==> config.mk <==
export PLATFORM = ihp-sg13g2
export DESIGN_NAME = hunch_referee
export DESIGN_NICKNAME = d
export VERILOG_FILES = /design/src/rtl/hunch_referee.sv
export SDC_FILE = /design/constraint.sdc
export NUM_CORES = 1
export LEC_CHECK = 0
export BUFFER_PORTS_ARGS = -buffer_cell sg13g2_buf_2
export CAP_MARGIN = 20
export CORE_AREA = 22 22 85 88
export DETAILED_ROUTE_END_ITERATION = 6
export DIE_AREA = 0 0 107 110
export PLACE_DENSITY = 0.72
export SLEW_MARGIN = 0
export SYNTH_ARGS = -nofsm -noshare
export SYNTH_HDL_FRONTEND = slang
export SYNTH_SLANG_ARGS = --single-unit
==> constraint.sdc <==
create_clock -name CLK -period 2.2 [get_ports CLK]
set_input_delay 0.11 -clock CLK [delete_from_list [all_inputs] [get_ports CLK]]
set_output_delay 0.11 -clock CLK [all_outputs]
set_load 0.01 [all_outputs]
==> src/rtl/hunch_referee.sv <==
// hunch_referee: round controller and judge for the 3-player hunch game.
// Collects one binary hunch per player, judges the round, holds the winner.
//
// Ports:
//   CLK, RST (async, active-low)
//   START               open a round (sampled only in IDLE)
//   A/B/C_VALID, _IN    per-player submit strobe and hunch value
//   WINNER_DISP[2:0]    {A,B,C} winner mask; 111=draw, 000=no result
//   A/B/C_DISP          latched hunches of the current/last round
//   SUBMITTED[2:0]      {A,B,C} hunch-latched flags
//   BUSY                high in every state except IDLE
//   ROUND_DONE          one-cycle pulse on the first RESULT cycle
module hunch_referee #(
   parameter int TIMEOUT     = 16,
   parameter int RESULT_HOLD = 1,
   parameter int CNT_W       = 8
) (
   input  logic       CLK,
   input  logic       RST,
   input  logic       START,
   input  logic       A_VALID,
   input  logic       A_IN,
   input  logic       B_VALID,
   input  logic       B_IN,
   input  logic       C_VALID,
   input  logic       C_IN,
   output logic [2:0] WINNER_DISP,
   output logic       A_DISP,
   output logic       B_DISP,
   output logic       C_DISP,
   output logic [2:0] SUBMITTED,
   output logic       BUSY,
   output logic       ROUND_DONE
);

   typedef enum logic [1:0] {
      S_IDLE,
      S_COLLECT,
      S_JUDGE,
      S_RESULT
   } state_t;

   localparam logic [CNT_W-1:0] LP_TO_LAST = CNT_W'(TIMEOUT - 1);
   localparam logic [CNT_W-1:0] LP_HD_LAST = CNT_W'(RESULT_HOLD - 1);
   localparam logic [CNT_W-1:0] LP_ONE     = CNT_W'(1);

   state_t           r_state;
   logic [CNT_W-1:0] r_cnt;
   logic [2:0]       r_sub;
   logic [2:0]       r_hunch;
   logic [2:0]       r_win;
   logic             r_busy;
   logic             r_done;

   state_t           w_state_nxt;
   logic [CNT_W-1:0] w_cnt_nxt;
   logic [2:0]       w_sub_nxt;
   logic [2:0]       w_hunch_nxt;
   logic [2:0]       w_win_nxt;
   logic             w_done_nxt;

   logic [2:0]       w_vld;
   logic [2:0]       w_in;
   logic [2:0]       w_take;
   logic [1:0]       w_nsub;
   logic [2:0]       w_hs;
   logic             w_maj;
   logic [2:0]       w_judge;

   assign w_vld  = {A_VALID, B_VALID, C_VALID};
   assign w_in   = {A_IN, B_IN, C_IN};
   // only players that have not yet submitted may latch (first hunch wins)
   assign w_take = w_vld & ~r_sub;

   assign w_nsub = {1'b0, r_sub[2]} + {1'b0, r_sub[1]} + {1'b0, r_sub[0]};
   assign w_hs   = r_hunch & r_sub;
   assign w_maj  = (r_hunch[2] & r_hunch[1]) |
                   (r_hunch[2] & r_hunch[0]) |
                   (r_hunch[1] & r_hunch[0]);

   always_comb begin
      w_judge = 3'b111;
      case (w_nsub)
         2'd0: w_judge = 3'b111;
         2'd1: w_judge = r_sub;
         // two submitters win together only if they agree
         2'd2: w_judge = ((w_hs == 3'b000) || (w_hs == r_sub)) ?
                         r_sub : 3'b111;
         default: begin
            if ((&r_hunch) || (~|r_hunch))
               w_judge = 3'b111;
            else
               w_judge = ~(r_hunch ^ {3{w_maj}});
         end
      endcase
   end

   always_comb begin
      w_state_nxt = r_state;
      w_cnt_nxt   = r_cnt;
      w_sub_nxt   = r_sub;
      w_hunch_nxt = r_hunch;
      w_win_nxt   = 3'b000;
      w_done_nxt  = 1'b0;
      case (r_state)
         S_IDLE: begin
            if (START) begin
               w_state_nxt = S_COLLECT;
               w_cnt_nxt   = '0;
               w_sub_nxt   = 3'b000;
               w_hunch_nxt = 3'b000;
            end
         end
         S_COLLECT: begin
            w_sub_nxt   = r_sub | w_take;
            w_hunch_nxt = (r_hunch & ~w_take) | (w_in & w_take);
            w_cnt_nxt   = r_cnt + LP_ONE;
            if ((&w_sub_nxt) || (r_cnt == LP_TO_LAST))
               w_state_nxt = S_JUDGE;
         end
         S_JUDGE: begin
            w_state_nxt = S_RESULT;
            w_cnt_nxt   = '0;
            w_win_nxt   = w_judge;
            w_done_nxt  = 1'b1;
         end
         default: begin
            if (r_cnt == LP_HD_LAST) begin
               w_state_nxt = S_IDLE;
            end else begin
               w_win_nxt = r_win;
               w_cnt_nxt = r_cnt + LP_ONE;
            end
         end
      endcase
   end

   always_ff @(posedge CLK or negedge RST) begin
      if (!RST) begin
         r_state <= S_IDLE;
         r_cnt   <= '0;
         r_sub   <= 3'b000;
         r_hunch <= 3'b000;
         r_win   <= 3'b000;
         r_busy  <= 1'b0;
         r_done  <= 1'b0;
      end else begin
         r_state <= w_state_nxt;
         r_cnt   <= w_cnt_nxt;
         r_sub   <= w_sub_nxt;
         r_hunch <= w_hunch_nxt;
         r_win   <= w_win_nxt;
         r_busy  <= (w_state_nxt != S_IDLE);
         r_done  <= w_done_nxt;
      end
   end

   assign WINNER_DISP = r_win;
   assign A_DISP      = r_hunch[2];
   assign B_DISP      = r_hunch[1];
   assign C_DISP      = r_hunch[0];
   assign SUBMITTED   = r_sub;
   assign BUSY        = r_busy;
   assign ROUND_DONE  = r_done;

endmodule

==> reports/qor.csv, run 1 <==
stage,metric,value,unit
sta,Hold Slack,78.9,ps
die,die width,107,um
power,Peak supply drop,0.00298,V
final_layout,share of cells above drive strength 1,17.8,%
power,switching power share of the total,32.0,%
placement,Final HPWL DP,2870,um
synthesis,largest family of logic cells by synthesized area,simple AND/OR/NAND/NOR gates,
clock_tree,H-tree depth,2,
power,Internal,971,uW
die,Taps Inserted,0,
power,sequential power share,57.6,%
worst_setup_path,Crit path max-delay family,simple AND/OR/NAND/NOR gates,
grt,initial antenna violation count,0,
synthesis,largest cells by area after synthesis,"dfrbpq_1 (51%), o21ai_1 (7.1%), nand2_1 (6.4%), a21oi_1 (4.5%), xor2_1 (4.3%)",
clock_tree,number of clock sinks seen by CTS,21,
final_layout,fill count,248,
clock_tree,post-CTS resize count,0,
clock_tree,hold_buf cts,0,
die,Rows,17,
synthesis,compound-cell area share of the yosys netlist,16.4,%
sta,Fmax,985,MHz
worst_setup_path,startpoint types,register,
sta,final hold violations,0,
synthesis,multiplexer area fraction after synthesis,0.892,%
sta,max-slew violation count,0,
clock_tree,Setup Buffers After CTS,0,
synthesis,post-synthesis xor/xnor area fraction,6.42,%
die,Die ar.,11800,um2
final_layout,antenna diode count,0,
worst_setup_path,crit path DAT,1080,ps
die,Core Area,4040,um2
grt,vias in the first global route,955,
synthesis,number of synthesized register bits,21,
sta,Setup Viol. Count Final,0,
worst_setup_path,internal reg-to-reg setup slack,1190,ps
power,NetSw,456,uW
drt,Metal3 Routed Length,1500,um
drt,Initial DRC Count,69,
status,status,"complete, no violations",
drt,DR pass1 iterations,4,
sta,total negative slack,0,ps
clock_tree,Worst-Skew Late Latency,200,ps
placement,GP Congestion,0.474,
sta,RSZ-0062 raised after global routing,no,
clock_tree,TritonCTS buffer count,5,
flow_run,Max Cap Violations,0,
synthesis,fraction of the mapped netlist area in simple logic gates,21.7,%
worst_setup_path,CP endpoint,r_cnt[7],
synthesis,count of cell types in the netlist,22,
worst_setup_path,Worst Setup End Kind,register,
worst_setup_path,CP max FO,7,
power,power share of the combinational group,32.9,%
grt,largest net degree at the start of global routing,9,
clock_tree,Worst-path clk slew,70,ps
drt,DR WL/cell,23.6,um
synthesis,post-synthesis instance area,2030,um2
synthesis,"Avg Cell Area, Syn",16.1,um2
clock_tree,clock tree buffer depth,2,
drt,DR vias,954,
worst_setup_path,Crit path buffers/inverters,0,
power,Leak Pwr,0.114,uW
worst_setup_path,RR Endpoint,r_cnt[7],
final_layout,Final Net Count,165,
worst_setup_path,CP peak stage delay,270,ps
die,I/O pins,20,
worst_setup_path,R2R cell count,4,
drt,total wire length,3700,um
sta,max-fanout violation count,0,
synthesis,cell taking the most area after synthesis,dfrbpq_1,
power,clock power share,9.4,%
synthesis,register area share after synthesis,50.6,%
drt,DRT Metal2 WL,2100,um
grt,Global Route Usage Sum,4.71,%
worst_hold_path,Hold Path Class,in2reg,
drt,routed wl Metal4,99,um
worst_setup_path,worst-path cell chain,"and4_2, nand4_1, xor2_1, o21ai_1",
synthesis,Synth top area share,50.6,%
clock_tree,CTS tree,done,
power,PwrDens,623,nW/um2
final_layout,Area Overhead vs Synth,12.7,%
worst_setup_path,"Req. time, crit path",2270,ps
die,die height,110,um
worst_setup_path,Crit Reg-Reg Startpoint,r_cnt[0],
sta,normalized max-slew margin,89.2,%
synthesis,Syn Inst Count,126,
placement,Port Buffers,19,
worst_setup_path,slowest cell on the critical path,dfrbpq_1,
grt,global-route wire length before repair,6020,um
drt,DRC,0,
worst_setup_path,Worst path depth,4,
sta,final setup skew,9.13,ps
synthesis,Synth Net Count,135,
sta,measured slew at the worst slew-check pin,270,ps
clock_tree,CTS Root Cell,buf_2,
sta,period utilization,46.1,%
die,Starting Density,50.3,%
grt,grt total ovfl,0,
sta,clock period minus worst slack,1010,ps
synthesis,Synth Warn #,1,
worst_setup_path,critical path class,reg2reg,
worst_setup_path,crit path from,r_cnt[0],
drt,vias per cell,6.08,
drt,post-route ant nets,0,
## layer usage
metal   vias up  part of all wire, %  global-route usage [%]
Metal1      513                    -                       -
Metal4        0                  2.7                       0
Metal5        -                    0                       0
Metal3       24                   41                    7.20
Metal2      417                   57                    12.2
## power groups by stage
stage | clock (uW) | combinational [uW] | sequential [uW]
final | 135 | 470 | 823
after CTS | 140 | 475 | 821
after detailed placement | 0 | 471 | 832
after floorplan | 0 | 312 | 822
after global routing | 154 | 531 | 837
after global placement | 0 | 458 | 825
## worst min-delay path by stage
stage,start,to,slack (ps),cells after the start
4_1_cts,A_IN,r_hunch[2],70,3
2_1_floorplan,RST,BUSY,210,0
6_report,A_IN,r_hunch[2],80,3
3_5_place_dp,WINNER_DISP[1],WINNER_DISP[1],280,2
5_1_grt,A_IN,r_hunch[2],60,3
3_3_place_gp,WINNER_DISP[1],WINNER_DISP[1],270,2
## layout by cell type (no fill, tap or decap)
cell      count
buf_2        24
a21o_1        2
nand4_1       5
a221oi_1      2
or3_1         1
and4_2        1
nor4_2        2
a22oi_1       4
xor2_1        6
inv_1        13
nand2_1      18
nor2b_1       2
nor3_2        1
o21ai_1      16
dfrbpq_1     21
xnor2_1       3
nor3_1        1
nand2b_1      5
mux2_1        1
buf_1         7
nor2_1        8
nand3_1       4
a21oi_1      10
## through the flow
stage | worst slack [ps] | util [%] | instances | power, uW | instance area (um2)
6_report | 1190 | 56.7 | 157 | 1430 | 2290
5_1_grt | 1120 | 56.7 | 157 | 1520 | 2290
4_1_cts | 1200 | 56.7 | 157 | 1440 | 2290
3_5_place_dp | 1210 | 55.2 | 149 | 1300 | 2230
3_3_place_gp | 1250 | 55.2 | 149 | 1280 | 2230
2_1_floorplan | 1300 | - | 126 | 1130 | 2030
## worst register-to-register path: stages (launching register included)
cell and delay [ps]:
dfrbpq_1 270, and4_2 250, nand4_1 160, xor2_1 130, o21ai_1 80
## cell families after synthesis
group / count (synthesis)
multiplexers: 1
flip-flops: 21
AND/OR/NAND/NOR: 48
AO/OA/AOI/OAI: 34
buffers and inverters: 13
XOR/XNOR: 9
## sequential cells by signal, summed over array words and instances, names as in the netlist
signal / flops
r_cnt: 8
BUSY: 1
SUBMITTED: 3
WINNER_DISP: 3
r_hunch: 3
r_state: 2
ROUND_DONE: 1
## Yosys cell counts
library cell / instances
nand2b_1: 5
inv_1: 10
nor3_2: 1
o21ai_1: 16
xor2_1: 6
nor2_1: 8
mux2_1: 1
a221oi_1: 2
nand2_1: 18
nor2b_1: 2
a21o_1: 2
nand3_1: 4
nand4_1: 5
xnor2_1: 3
nor4_2: 2
a21oi_1: 10
dfrbpq_1: 21
nor3_1: 1
buf_2: 3
and4_2: 1
or3_1: 1
a22oi_1: 4
## cell type report
class | count | area, um2 | area share (%)
Inverter | 10 | 54.4 | 2.38
Clock inverter | 3 | 16.3 | 0.713
Timing Repair Buffer | 26 | 223 | 9.74
Clock buffer | 5 | 45.4 | 1.98
Sequential cell | 21 | 1030 | 44.9
Multi-Input combinational cell | 92 | 924 | 40.3
(Power assumes the default switching activity.)
==> run 2: changes to the inputs <==
- clock period: 2.2 -> 0.95 ns (I/O delays scaled with it)
==> reports/qor.csv, run 2 (synthesized netlist as in run 1, its figures left out) <==
stage,metric,value,unit
clock_tree,CTS Root Cell,buf_2,
worst_setup_path,crit path DAT,980,ps
final_layout,Final Net Count,173,
die,I/O pins,20,
final_layout,"commonest non-fill, non-tap cell in the layout",buf_2,
clock_tree,clock tree buffer depth,2,
drt,DR vias,989,
power,PwrDens,1440,nW/um2
final_layout,post-route cell area,2370,um2
placement,Placed Area,2280,um2
drt,vias per cell,5.99,
final_layout,Post-Route Utilization,58.6,%
worst_setup_path,Worst Setup End Kind,register,
worst_hold_path,Hold Path Class,in2reg,
worst_hold_path,Worst Hold Endpoint,r_hunch[2],
worst_setup_path,critical path class,reg2reg,
clock_tree,Worst-path clk slew,70,ps
worst_setup_path,"Req. time, crit path",1030,ps
sta,clock period minus worst slack,898,ps
worst_setup_path,CP max FO,5,
final_layout,area of the multi-input gates,929,um2
grt,initial antenna violation count,0,
final_layout,Area Overhead vs Synth,16.5,%
die,Taps Inserted,0,
drt,DRC,0,
sta,final hold violations,0,
worst_setup_path,R2R cell count,5,
drt,DR pass1 iterations,4,
final_layout,most frequent cells in the layout,"buf_2 (26), nand2_1 (18), dfrbpq_1 (16), o21ai_1 (16), buf_1 (13)",
final_layout,share of cells above drive strength 1,22.4,%
sta,Final WS setup,51.6,ps
die,die width,107,um
grt,grt total ovfl,0,
power,Peak supply drop,0.0185,V
die,Rows,17,
drt,Initial DRC Count,73,
worst_setup_path,startpoint types,register,
grt,Global Route Usage Sum,4.55,%
clock_tree,hold_buf cts,0,
clock_tree,H-tree depth,2,
sta,Hold Slack,22.2,ps
clock_tree,Worst-Skew Late Latency,190,ps
sta,Fmax,1110,MHz
sta,max-slew violation count,0,
status,status,"complete, no violations",
die,Core Area,4040,um2
grt,vias in the first global route,989,
die,Starting Density,50.3,%
worst_hold_path,hold path depth,3,
worst_setup_path,RR Endpoint,r_cnt[0],
power,total power,3400,uW
final_layout,register area,1040,um2
grt,global-route wire length before repair,5840,um
sta,Setup Viol. Count Final,0,
worst_setup_path,internal reg-to-reg setup slack,50,ps
sta,max-fanout violation count,0,
drt,DR WL/cell,22.4,um
die,Die ar.,11800,um2
sta,final setup skew,11.5,ps
placement,Port Buffers,19,
final_layout,fill count,237,
sta,measured slew at the worst slew-check pin,265,ps
flow_run,Max Cap Violations,0,
sta,period utilization,94.6,%
clock_tree,TritonCTS buffer count,5,
clock_tree,number of clock sinks seen by CTS,21,
die,die height,110,um
drt,total wire length,3700,um
placement,Final HPWL DP,2910,um
placement,GP Congestion,0.472,
final_layout,max reg flops,8,
clock_tree,CTS tree,done,
final_layout,antenna diode count,0,
drt,post-route ant nets,0,
worst_hold_path,min-delay src,A_IN,
placement,pre-CTS setup slack,57.7,ps
power,Leak Pwr,0.112,uW
grt,largest net degree at the start of global routing,9,
worst_setup_path,Crit Reg-Reg Startpoint,r_cnt[6],
final_layout,Reg with most FFs,r_cnt,
sta,normalized max-slew margin,89.4,%
## run 2: area by class of cell
type                            instances  share of cell area (%)
Multi-Input combinational cell         92                    39.2
Inverter                               10                    2.37
Clock inverter                          3                   0.689
Timing Repair Buffer                   34                    12.0
Clock buffer                            5                    1.91
Sequential cell                        21                    43.8
## run 2: where the power goes
| group | internal [uW] | switching, uW |
|---|---|---|
| sequential | 1670 | 221 |
| clock | 115 | 193 |
| combinational | 531 | 676 |
## run 2: how the worst max path moves through the flow
stage | cells past startpoint | start | endpoint
floorplan | 4 | r_cnt[0] | r_cnt[7]
global placement | 4 | r_cnt[6] | r_state[0]
detailed placement | 4 | r_cnt[2] | r_cnt[7]
CTS | 4 | r_cnt[2] | r_cnt[7]
global route | 4 | r_cnt[6] | r_state[0]
finish | 5 | r_cnt[6] | r_cnt[0]
## run 2: routing by layer
metal	part of all wire, %	vias up	track usage [%]	wire length (um)
Metal5	0	-	0	0
Metal2	56	444	11.5	2060
Metal4	2.2	0	0.123	80
Metal3	42	18	7.07	1560
Metal1	-	527	-	-
## run 2: stage by stage
step	instances	TNS, ps
3_3_place_gp	156	0
4_1_cts	164	0
3_5_place_dp	156	0
5_1_grt	165	-17.7
6_report	165	0
2_1_floorplan	126	0
## run 2: worst max-delay path, stage by stage (launching register included)
cell	delay (ps)
dfrbpq_2	220
nor4_2	240
buf_1	130
nand3_1	80
nand2_1	60
o21ai_1	60
## run 2: timing repair
action,in CTS,in global routing
setup buffers,0,1
setup endpoints to repair,0,9
resized for setup,0,8
==> run 3: changes to the inputs <==
- CORE_AREA: 22 22 85 88 -> default
- CORE_MARGIN: default -> 22
- CORE_UTILIZATION: default -> 48
- DIE_AREA: 0 0 107 110 -> default
- PLACE_DENSITY: 0.72 -> 0.67
==> reports/qor.csv, run 3 (synthesized netlist as in run 1, its figures left out) <==
stage,metric,value,unit
grt,initial antenna violation count,0,
die,die width,109,um
final_layout,share of cells above drive strength 1,19.8,%
worst_hold_path,Worst Hold Endpoint,r_hunch[1],
sta,Final WS setup,43.9,ps
worst_setup_path,RR Endpoint,r_cnt[7],
worst_setup_path,startpoint types,register,
clock_tree,CTS Root Cell,buf_2,
die,die height,109,um
clock_tree,Worst-path clk slew,70,ps
drt,Initial DRC Count,68,
die,Rows,17,
worst_setup_path,slowest cell on the critical path,and4_2,
worst_setup_path,Crit Reg-Reg Startpoint,r_cnt[1],
power,PwrDens,1420,nW/um2
drt,Metal3 Routed Length,1490,um
placement,GP Congestion,0.503,
placement,Port Buffers,19,
final_layout,area of the multi-input gates,929,um2
drt,DR WL/cell,21.1,um
die,Die ar.,11900,um2
worst_setup_path,internal reg-to-reg setup slack,40,ps
sta,final hold violations,0,
worst_hold_path,Hold Path Class,in2reg,
grt,grt total ovfl,0,
sta,max-slew violation count,0,
die,Starting Density,48.8,%
die,Core Area,4160,um2
power,total power,3420,uW
placement,Final HPWL DP,2920,um
drt,DR vias,1023,
drt,routed wl Metal4,57,um
drt,post-route ant nets,0,
sta,Fmax,1100,MHz
power,Peak supply drop,0.0108,V
status,status,"complete, no violations",
worst_setup_path,Worst Setup End Kind,register,
power,Leak Pwr,0.119,uW
worst_setup_path,R2R cell count,4,
sta,RSZ-0062 raised after global routing,no,
grt,Global Route Usage Sum,4.43,%
worst_setup_path,crit path DAT,980,ps
die,Taps Inserted,0,
clock_tree,number of clock sinks seen by CTS,21,
final_layout,"commonest non-fill, non-tap cell in the layout",buf_2,
sta,max-fanout violation count,0,
final_layout,Final Net Count,180,
final_layout,Area Overhead vs Synth,18.7,%
drt,vias per cell,5.95,
final_layout,Reg with most FFs,r_cnt,
sta,Hold Slack,23.9,ps
placement,pre-CTS setup slack,56.0,ps
worst_hold_path,hold path depth,3,
sta,clock period minus worst slack,906,ps
clock_tree,H-tree depth,2,
clock_tree,TritonCTS buffer count,5,
sta,normalized max-slew margin,90.8,%
final_layout,register area,1030,um2
sta,Setup Viol. Count Final,0,
drt,total wire length,3630,um
worst_setup_path,CP max FO,5,
worst_setup_path,CP peak stage delay,230,ps
worst_hold_path,min-delay src,B_IN,
clock_tree,Worst-Skew Late Latency,200,ps
die,I/O pins,20,
clock_tree,CTS tree,done,
final_layout,fill count,237,
clock_tree,clock tree buffer depth,2,
sta,final setup skew,3.87,ps
grt,global-route wire length before repair,5970,um
grt,vias in the first global route,1021,
final_layout,"non-filler cells, final",172,
worst_setup_path,"Req. time, crit path",1030,ps
drt,DR pass1 iterations,4,
final_layout,antenna diode count,0,
placement,placed insts,162,
drt,DRC,0,
worst_setup_path,worst-path cell chain,"and4_2, nand4_1, xor2_1, o21ai_1",
sta,measured slew at the worst slew-check pin,230,ps
worst_setup_path,critical path class,reg2reg,
drt,DRT Metal2 WL,2080,um
flow_run,Max Cap Violations,0,
sta,period utilization,95.4,%
sta,total negative slack,0,ps
final_layout,most frequent cells in the layout,"buf_2 (26), buf_1 (20), dfrbpq_1 (18), nand2_1 (18), o21ai_1 (16)",
final_layout,max reg flops,8,
grt,largest net degree at the start of global routing,9,
[run 3: cell count changes in the layout (fill, tap and decap cells not counted)]
cell,delta
inv_2,-1
dfrbpq_2,-2
dfrbpq_1,+2
buf_1,+7
inv_1,+1
[run 3: report_power, final]
| group | internal [uW] | switching (uW) | total (uW) |
|---|---|---|---|
| combinational | 559 | 688 | 1250 |
| clock | 115 | 193 | 308 |
| sequential | 1660 | 199 | 1860 |
| total | 2340 | 1080 | 3420 |
[run 3: worst max path at each step]
| stage | cells past startpoint | end | slack (ps) | from |
|---|---|---|---|---|
| after global placement | 4 | r_cnt[7] | 70 | r_cnt[3] |
| final | 4 | r_cnt[7] | 40 | r_cnt[1] |
| after detailed placement | 4 | r_cnt[7] | 60 | r_cnt[2] |
| after floorplan | 4 | r_cnt[7] | 50 | r_cnt[0] |
| after CTS | 4 | r_cnt[7] | 30 | r_cnt[2] |
| after global routing | 4 | r_cnt[7] | 0.06 | r_cnt[1] |
[run 3: layout make-up]
class,instances,share of cell area (%)
sequential,21,42.8
multi-input combinational,92,38.5
timing repair buffer,41,13.9
inverter,10,2.25
clock buffer,5,1.88
clock inverter,3,0.676
[run 3: through the flow]
stage | util, % | cell area (um2)
2_1_floorplan | - | 2030
3_3_place_gp | 55.9 | 2330
3_5_place_dp | 55.9 | 2330
4_1_cts | 57.4 | 2390
5_1_grt | 58.0 | 2410
6_report | 58.0 | 2410
[run 3: critical path: cells and delay by family (launching register included)]
family	cells	cell delay (ps)
compound gates	1	80
xor+xnor	1	120
simple gates	2	370
flops	1	210
[run 3: routing by layer]
layer / share of wire [%] / global-route usage, %
Metal4: 1.6 / 0
Metal3: 41 / 6.54
Metal5: 0 / 0
Metal2: 57 / 11.9
[run 3: timing repair]
| action | CTS | global route |
|---|---|---|
| gates resized for setup | 0 | 4 |
| hold buffers | 0 | 0 |
| setup endpoints to repair | 0 | 6 |
| setup buffers | 0 | 2 |
